`config.mk`:
```
export PLATFORM = asap7
export DESIGN_NAME = spike_rate_decoder
export DESIGN_NICKNAME = d
export VERILOG_FILES = /design/src/rtl/snn_pkg.sv /design/src/rtl/spike_window_timer.sv /design/src/rtl/spike_rate_decoder.sv
export SDC_FILE = /design/constraint.sdc
export NUM_CORES = 1
export LEC_CHECK = 0
export ABC_CLOCK_PERIOD_IN_PS = 580
export BUFFER_PORTS_ARGS = -buffer_cell BUFx4_ASAP7_75t_R
export CAP_MARGIN = 10
export CORE_MARGIN = 1.2
export CORE_UTILIZATION = 35
export CORNER = TC
export CTS_CLUSTER_DIAMETER = 8
export DETAILED_ROUTE_END_ITERATION = 8
export GPL_ROUTABILITY_DRIVEN = 0
export RECOVER_POWER = 50
export REMOVE_ABC_BUFFERS = 1
export SLEW_MARGIN = 20
export SYNTH_ARGS = -nofsm -noshare
export SYNTH_HDL_FRONTEND = slang
export SYNTH_SLANG_ARGS = --single-unit
```
`constraint.sdc`:
```
# times in ps, capacitances in fF
create_clock -name clk -period 580 [get_ports clk]
set_input_delay 174 -clock clk [delete_from_list [all_inputs] [get_ports clk]]
set_output_delay 174 -clock clk [all_outputs]
set_load 10 [all_outputs]
```
`src/rtl/snn_pkg.sv`:
```
// rtl/snn_pkg.sv - shared state type and default widths for windowed SNN blocks
package snn_pkg;

    typedef enum logic {
        IDLE  = 1'b0,
        COUNT = 1'b1
    } snn_state_t;

    // Same values the neuron threshold is derived from (threshold = 2^SNN_WINDOW_LOG2)
    localparam int SNN_WINDOW_LOG2 = 7;
    localparam int SNN_RATE_W      = 8;

endpackage

```
`src/rtl/spike_window_timer.sv`:
```
// rtl/spike_window_timer.sv - free-running window cycle counter with last-cycle flag
module spike_window_timer
    import snn_pkg::*;
#(
    parameter int WINDOW_LOG2 = SNN_WINDOW_LOG2
) (
    input  logic clk,
    input  logic rst,
    input  logic clear,
    input  logic advance,
    output logic window_last
);

    logic [WINDOW_LOG2-1:0] wcnt;

    // Advancing past the last cycle wraps to 0, which starts the next window
    always_ff @(posedge clk) begin
        if (rst || clear) begin
            wcnt <= '0;
        end else if (advance) begin
            wcnt <= wcnt + WINDOW_LOG2'(1);
        end
    end

    assign window_last = (wcnt == {WINDOW_LOG2{1'b1}});

endmodule

```
`src/rtl/spike_rate_decoder.sv`:
```
// rtl/spike_rate_decoder.sv - windowed spike counter with valid/ready rate output
// Optional smoothing of the output enabled by SPIKE_RATE_DECODER_EMA_EN.
module spike_rate_decoder
    import snn_pkg::*;
#(
    parameter int WINDOW_LOG2 = SNN_WINDOW_LOG2,
    parameter int OUT_W       = SNN_RATE_W
) (
    input  logic             clk,
    input  logic             rst,
    input  logic             enable,
    input  logic             spike_in,
    output logic [OUT_W-1:0] rate_value,
    output logic             rate_valid,
    input  logic             rate_ready,
    output logic             overrun,
    output logic             busy
);

    localparam int          CNT_W    = WINDOW_LOG2 + 1;
    localparam logic [31:0] RATE_MAX = (32'd1 << OUT_W) - 32'd1;

    snn_state_t       state;
    logic [CNT_W-1:0] scnt;
    logic [CNT_W-1:0] final_cnt;
    logic [31:0]      final_ext;
    logic [OUT_W-1:0] sat_cnt;
    logic [OUT_W-1:0] load_value;
    logic             window_last;
    logic             timer_clear;
    logic             timer_advance;
    logic             load;

    assign timer_clear   = (state == IDLE) || !enable;
    assign timer_advance = (state == COUNT) && enable;
    assign load          = timer_advance && window_last;

    spike_window_timer #(
        .WINDOW_LOG2(WINDOW_LOG2)
    ) u_timer (
        .clk        (clk),
        .rst        (rst),
        .clear      (timer_clear),
        .advance    (timer_advance),
        .window_last(window_last)
    );

    // The spike of the current cycle is folded in so the last-cycle spike is not lost
    assign final_cnt = scnt + CNT_W'(spike_in);
    assign final_ext = 32'(final_cnt);
    assign sat_cnt   = (final_ext > RATE_MAX) ? RATE_MAX[OUT_W-1:0] : final_ext[OUT_W-1:0];

`ifdef SPIKE_RATE_DECODER_EMA_EN
    // rate_value doubles as the ema register; only rst clears it
    logic           ema_seen;
    logic [OUT_W:0] ema_sum;

    assign ema_sum    = {1'b0, rate_value} + {1'b0, sat_cnt};
    assign load_value = ema_seen ? ema_sum[OUT_W:1] : sat_cnt;

    always_ff @(posedge clk) begin
        if (rst) begin
            ema_seen <= 1'b0;
        end else if (load) begin
            ema_seen <= 1'b1;
        end
    end
`else
    assign load_value = sat_cnt;
`endif

    always_ff @(posedge clk) begin
        if (rst) begin
            state      <= IDLE;
            scnt       <= '0;
            rate_value <= '0;
            rate_valid <= 1'b0;
            overrun    <= 1'b0;
            busy       <= 1'b0;
        end else begin
            overrun <= 1'b0;
            if (rate_valid && rate_ready) begin
                rate_valid <= 1'b0;
            end
            case (state)
                IDLE: begin
                    if (enable) begin
                        state <= COUNT;
                        busy  <= 1'b1;
                        scnt  <= '0;
                    end
                end
                COUNT: begin
                    if (!enable) begin
                        state <= IDLE;
                        busy  <= 1'b0;
                        scnt  <= '0;
                    end else if (window_last) begin
                        scnt       <= '0;
                        rate_value <= load_value;
                        rate_valid <= 1'b1;
                        overrun    <= rate_valid && !rate_ready;
                    end else begin
                        scnt <= final_cnt;
                    end
                end
                default: state <= IDLE;
            endcase
        end
    end

endmodule

```
==> results of run 1 <==
registers in the layout (all words and copies together) (netlist names):
name,count
scnt,8
rate_valid,1
overrun,1
rate_value,8
u_timer.wcnt,7
state,1
busy,1
power breakdown:
group | switching, uW | internal (uW)
Combinational | 3.08 | 2.33
Sequential | 0.372 | 54.9
Clock | 16.5 | 12.6
Total | 19.9 | 69.8
stage by stage:
| step | util (%) | instances | instance area [sq um] | setup slack (ps) | total power (uW) |
|---|---|---|---|---|---|
| final | 42.4 | 215 | 21.2 | 213 | 89.7 |
| after global routing | 42.4 | 215 | 21.2 | 207 | 92.2 |
| after CTS | 42.5 | 215 | 21.2 | 219 | 90.3 |
| after detailed placement | 41.6 | 211 | 20.8 | 157 | 63.3 |
| after global placement | 41.6 | 211 | 20.8 | 161 | 63.3 |
| after floorplan | - | 144 | 17.8 | 217 | 61.3 |
how the worst min path moves through the flow:
stage	startpoint	to	slack [ps]	depth (start not counted)
global route	rate_valid	overrun	66	2
CTS	u_timer.wcnt[4]	u_timer.wcnt[4]	65	2
global placement	u_timer.wcnt[4]	u_timer.wcnt[4]	65	2
detailed placement	u_timer.wcnt[4]	u_timer.wcnt[4]	66	2
finish	rate_value[2]	rate_value[2]	65	2
floorplan	u_timer.wcnt[4]	u_timer.wcnt[4]	63	2
cells by family (layout without fill, tap and decap cells):
kind of cell             count (synthesis)  after routing  synth area share (%)
adder cells (fa/ha/maj)                  1              1                 0.726
buffers and inverters                   29             45                  7.98
flip-flops                              27             27                  43.5
XOR/XNOR                                 3              3                  2.66
AO/OA/AOI/OAI                           27             27                  14.7
AND/OR/NAND/NOR                         60             60                  30.4
cell type report:
class | instances | area (sq um)
clock buffers | 4 | 0.423
fillers | 252 | 28.8
inverters | 26 | 1.14
multi-input cells | 91 | 8.75
flip-flops and latches | 27 | 7.87
well taps | 52 | 1.52
repair buffers | 15 | 1.50
metal layers:
layer,up-vias,share of wire (%)
M7,-,0
M6,0,0
M5,0,2.3
M4,11,7.6
M3,61,49
M2,656,41
M1,524,-
worst register-to-register path, stage delays in order (launching register included):
cell	delay [ps]
DFFHQNx1	75
OR5x1	59
OR2x2	34
OR4x1	82
NOR2x1	37
AO32x1	31
placed cells by master (no fill, tap or decap):
cell type	synthesis	routed
BUFx2	1	4
AND3x1	15	15
OAI21x1	1	1
OA21x2	5	5
AO32x1	3	3
XOR2x2	1	1
OR3x1	4	4
DFFHQNx1	27	27
OR5x1	2	2
BUFx10	0	1
AO21x1	15	15
NOR2x1	8	8
XNOR2x2	2	2
NAND2x1	9	9
AOI21x1	2	2
MAJx2	1	1
AND2x2	10	10
AND5x1	3	3
BUFx4	0	14
AND4x1	2	2
OR4x1	3	4
AO22x1	1	1
OR2x2	3	3
INVx1	26	26
==> results.py, run 1 <==
metrics = {
    "critical_path": {
        "reg2regPathDepth": 5,
        "cp_slowest_cell": "AND3x1",
        "critPathBufInv": 2,
        "crit_type": "in2reg",
        "crit_arrival_ps": 408,
        "cp.depth": 6,
        "crit_path_end": "scnt[7]",
        "r2r_slack_ps": 251,
        "critical-path-top-delay-family": "simple AND/OR/NAND/NOR gates",
        "critPathLaunch": "rst",
        "path_cells": "BUFx2, INVx1, AND3x1, AND2x2, AND5x1, AO21x1",
        "r2r-end": "rate_value[4]",
        "required_ps": 621,
        "cp-start-kind": "primary input",
        "critical-path-max-stage-delay_ps": 51,
        "endpoint_kind": "register",
        "cp_max_fo": 12,
        "r2r_start": "u_timer.wcnt[0]",
    },
    "yosys": {
        "yosysTopAreaCell": "DFFHQNx1",
        "syn-cell-area_sq_um": 18.1,
        "yosysUniqueCellTypes": 25,
        "synthDominantCellAreaShare_pct": 43.5,
        "yosys_warnings": 1,
        "synth_ff_type": "DFFHQNx1",
        "ys_seq_elements": 27,
        "synth_seq_area_share_pct": 43.5,
        "syn_avg_cell_area_sq_um": 0.123,
        "synth.area.top_cells": "DFFHQNx1 (44%), AND3x1 (7.3%), AO21x1 (7.3%)",
        "synth_common_cells": "DFFHQNx1 (27), INVx1 (26), AND3x1 (15), AO21x1 (15), AND2x2 (10)",
        "synthCells": 147,
        "synthArstFlopShare_pct": 0,
        "yosysMostFrequentCell": "DFFHQNx1",
    },
    "detailed_routing": {
        "postRouteAntennaNets": 0,
        "vias_per_cell": 5.82,
        "wl_m3_um": 146,
        "finalWirelength_um": 301,
        "wl_per_cell_um": 1.40,
        "m4_length_um": 23,
        "route.detailed.drc": 0,
        "drtIter0Drc": 35,
        "first_pass_iters": 2,
        "wl_m2_um": 124,
        "num_vias": 1252,
    },
    "clocking": {
        "cts_buffers": 3,
        "cts_hold_buf": 0,
        "cts_resized": 0,
        "cts.htree.levels": 1,
        "cts_root_buf": "BUFx2",
        "cts_tree": "done",
        "worstSkewPairLatency_ps": 51,
        "clkTransAtPathRegs_ps": 44,
        "cts_setup_buffers": 0,
        "clk_path_buf_depth": 2,
        "cts_num_sinks": 27,
    },
    "global_route": {
        "overflow": 0,
        "grt_pass1_vias": 1179,
        "grt_usage_pct": 4.22,
        "busiest_layer": "M2",
        "grtUsagem3_pct": 8.54,
        "m4_usage_pct": 1.54,
        "m2_usage_pct": 9.00,
        "grt_max_degree": 16,
        "grt_pass1_wl_um": 499,
    },
    "timing": {
        "whs_ps": 64.6,
        "clock_skew_ps": 4.33,
        "worstMarginPinSlew_ps": 118,
        "setup_viol": 0,
        "max_freq_mhz": 2720,
        "setup_tns_ps": 0,
        "rsz0062_at_grt": "no",
        "finalHoldViolations": 0,
        "slew_headroom_pct": 63.1,
        "fin_crit_sh_pct": 63.3,
        "post-route-min-period_ps": 367,
        "slew_violations": 0,
    },
    "place": {
        "io_buffer_count": 15,
        "hpwl_um": 227,
    },
    "floorplan": {
        "start_util_pct": 36.1,
        "num_rows": 26,
        "die_h_um": 9.59,
        "boundaryPins": 16,
        "die_w_um": 9.59,
        "dieArea_sq_um": 91.9,
        "design.core.area_sq_um": 50.0,
    },
    "outcome": {
        "status": "finished, final reports clean",
    },
    "finish": {
        "n_antenna_cell": 0,
        "layout-area-overhead-vs-synth_pct": 17.3,
        "nets": 169,
        "drive_gt1_share_pct": 25.2,
    },
    "hold_path": {
        "hold_class": "reg2reg",
    },
    "flow_run": {
        "max_cap_viol_count": 0,
    },
    "power_and_ir_drop": {
        "ir_worst_vdd_mv": 0.850,
        "leakage_uw": 0.0199,
        "power_density_nw_per_um2": 4230,
    },
}
No activity file was read; power rests on OpenSTA's default activity.
==> inputs of run 2 (changes only) <==
--- a/config.mk
+++ b/config.mk
@@ -5,7 +5,7 @@
 export SDC_FILE = /design/constraint.sdc
 export NUM_CORES = 1
 export LEC_CHECK = 0
-export ABC_CLOCK_PERIOD_IN_PS = 580
+export ABC_CLOCK_PERIOD_IN_PS = 335
 export BUFFER_PORTS_ARGS = -buffer_cell BUFx4_ASAP7_75t_R
 export CAP_MARGIN = 10
 export CORE_MARGIN = 1.2
==> constraint.sdc (replaced) <==
# times in ps, capacitances in fF
create_clock -name clk -period 335 [get_ports clk]
set_input_delay 100.5 -clock clk [delete_from_list [all_inputs] [get_ports clk]]
set_output_delay 100.5 -clock clk [all_outputs]
set_load 10 [all_outputs]
==> run 2 against run 1 <==
Sequential power grew 73%. Setup slack lost 190 ps. Final area grew 2.5%. Non-clock buffer count grew 5. First-iteration DRC count shrank 26%. Final cell count grew 2.3%. Critical path type is now reg2reg. Largest cell class unchanged. Largest power group unchanged.
==> results.py, run 2 (synthesized netlist as in run 1, its figures left out) <==
metrics = {
    "outcome": {
        "status": "finished, final reports clean",
    },
    "finish": {
        "n_antenna_cell": 0,
        "fillers": 258,
        "layout_common_cells": "DFFHQNx1 (27), INVx1 (26), AND3x1 (15), AO21x1 (15)",
        "drive_gt1_share_pct": 28.0,
        "top_regs": "rate_value (8), scnt (8), u_timer.wcnt (7)",
        "final_common_cell": "DFFHQNx1",
        "nets": 174,
        "layout-area-overhead-vs-synth_pct": 20.2,
    },
    "detailed_routing": {
        "wl_per_cell_um": 1.36,
        "wl_m3_um": 151,
        "route.detailed.drc": 0,
        "wl_m2_um": 121,
        "finalWirelength_um": 300,
        "postRouteAntennaNets": 0,
        "first_pass_iters": 2,
        "vias_per_cell": 5.71,
        "drtIter0Drc": 26,
        "m4_length_um": 21,
        "num_vias": 1256,
    },
    "floorplan": {
        "start_util_pct": 36.1,
        "die_w_um": 9.59,
        "dieArea_sq_um": 91.9,
        "design.core.area_sq_um": 50.0,
        "boundaryPins": 16,
        "num_rows": 26,
        "die_h_um": 9.59,
    },
    "global_route": {
        "grt_pass1_wl_um": 486,
        "grt_pass1_vias": 1142,
        "overflow": 0,
        "grt_usage_pct": 4.10,
        "grt_max_degree": 17,
    },
    "clocking": {
        "cts.htree.levels": 1,
        "worstSkewPairLatency_ps": 53,
        "cts_setup_buffers": 0,
        "cts_tree": "done",
        "cts_hold_buf": 0,
        "cts_root_buf": "BUFx2",
        "cts_resized": 0,
        "cts_num_sinks": 27,
        "clkTransAtPathRegs_ps": 50,
        "clk_path_buf_depth": 2,
        "cts_buffers": 3,
    },
    "critical_path": {
        "r2r_start": "u_timer.wcnt[1]",
        "required_ps": 375,
        "cp_max_fo": 15,
        "cp-start-kind": "register",
        "cp_slowest_cell": "DFFHQNx1",
        "path_cells": "OR5x1, OR2x2, OR4x2, NOR2x1, AO32x1",
        "critical-path-max-stage-delay_ps": 73,
        "crit_type": "reg2reg",
        "critPathLaunch": "u_timer.wcnt[1]",
        "critical-path-top-delay-family": "simple AND/OR/NAND/NOR gates",
        "crit_arrival_ps": 354,
        "critPathBufInv": 0,
        "endpoint_kind": "register",
    },
    "timing": {
        "slew_violations": 0,
        "slew_headroom_pct": 80.2,
        "rsz0062_at_grt": "no",
        "post-route-min-period_ps": 314,
        "max_freq_mhz": 3180,
        "setup_tns_ps": 0,
        "worstMarginPinSlew_ps": 63.2,
        "fin_crit_sh_pct": 93.7,
        "finalHoldViolations": 0,
        "clock_skew_ps": 6.19,
        "whs_ps": 64.5,
        "setup_viol": 0,
    },
    "power_and_ir_drop": {
        "power_density_nw_per_um2": 8040,
        "ir_worst_vdd_mv": 2.08,
        "leakage_uw": 0.0208,
    },
    "flow_run": {
        "max_cap_viol_count": 0,
    },
    "place": {
        "io_buffer_count": 15,
        "hpwl_um": 232,
    },
    "hold_path": {
        "min_from": "rate_value[2]",
        "hold_class": "reg2reg",
    },
}
run 2: cell count changes in the layout (fill, tap and decap cells not counted):
cell	before	now
BUFx24	0	1
BUFx2	4	10
OR4x1	4	3
OR4x2	0	1
BUFx10	1	0
BUFx3	0	3
BUFx4	14	10
run 2: stage by stage:
step,util [%],power [uW],cell area (sq um),std cells,setup slack [ps]
finish,43.4,175,21.7,220,21.0
global route,43.4,178,21.7,220,8.32
CTS,43.8,176,21.9,220,21.9
detailed placement,42.5,110,21.3,216,26.3
global placement,42.5,110,21.3,216,29.1
floorplan,-,106,17.8,144,45.5
run 2: final timing paths:
| kind | end | slack, ps | depth (start not counted) |
|---|---|---|---|
| worst min register to register | rate_value[2] | 65 | 2 |
| worst max register to register | rate_value[4] | 21 | 5 |
| worst min-delay path | rate_value[2] | 65 | 2 |
| worst max-delay path | rate_value[4] | 21 | 5 |
run 2: tightest hold or removal path: cells and delay by family (launching register included):
family	cells	cell delay [ps]
flip-flops	1	61
AND/OR/NAND/NOR	2	26
run 2: layer usage:
layer	part of all wire [%]	vias up	track usage, %
M1	-	534	-
M2	40	668	8.23
M3	50	45	8.89
M4	7.0	9	1.36
M5	2.0	0	1.32
M6	0	0	0
M7	0	-	0
run 2: power breakdown:
part,switching [uW],internal (uW)
sequential,0.522,95.0
clock,30.5,38.8
combinational,5.53,4.36
total,36.6,138
run 2: final cells by class:
cell class	instances	area, sq um	area share, %
clock buffers	4	0.656	3.02
inverters	26	1.14	5.23
multi-input cells	91	8.76	40.3
flip-flops and latches	27	7.87	36.2
well taps	52	1.52	6.98
repair buffers	20	1.79	8.25
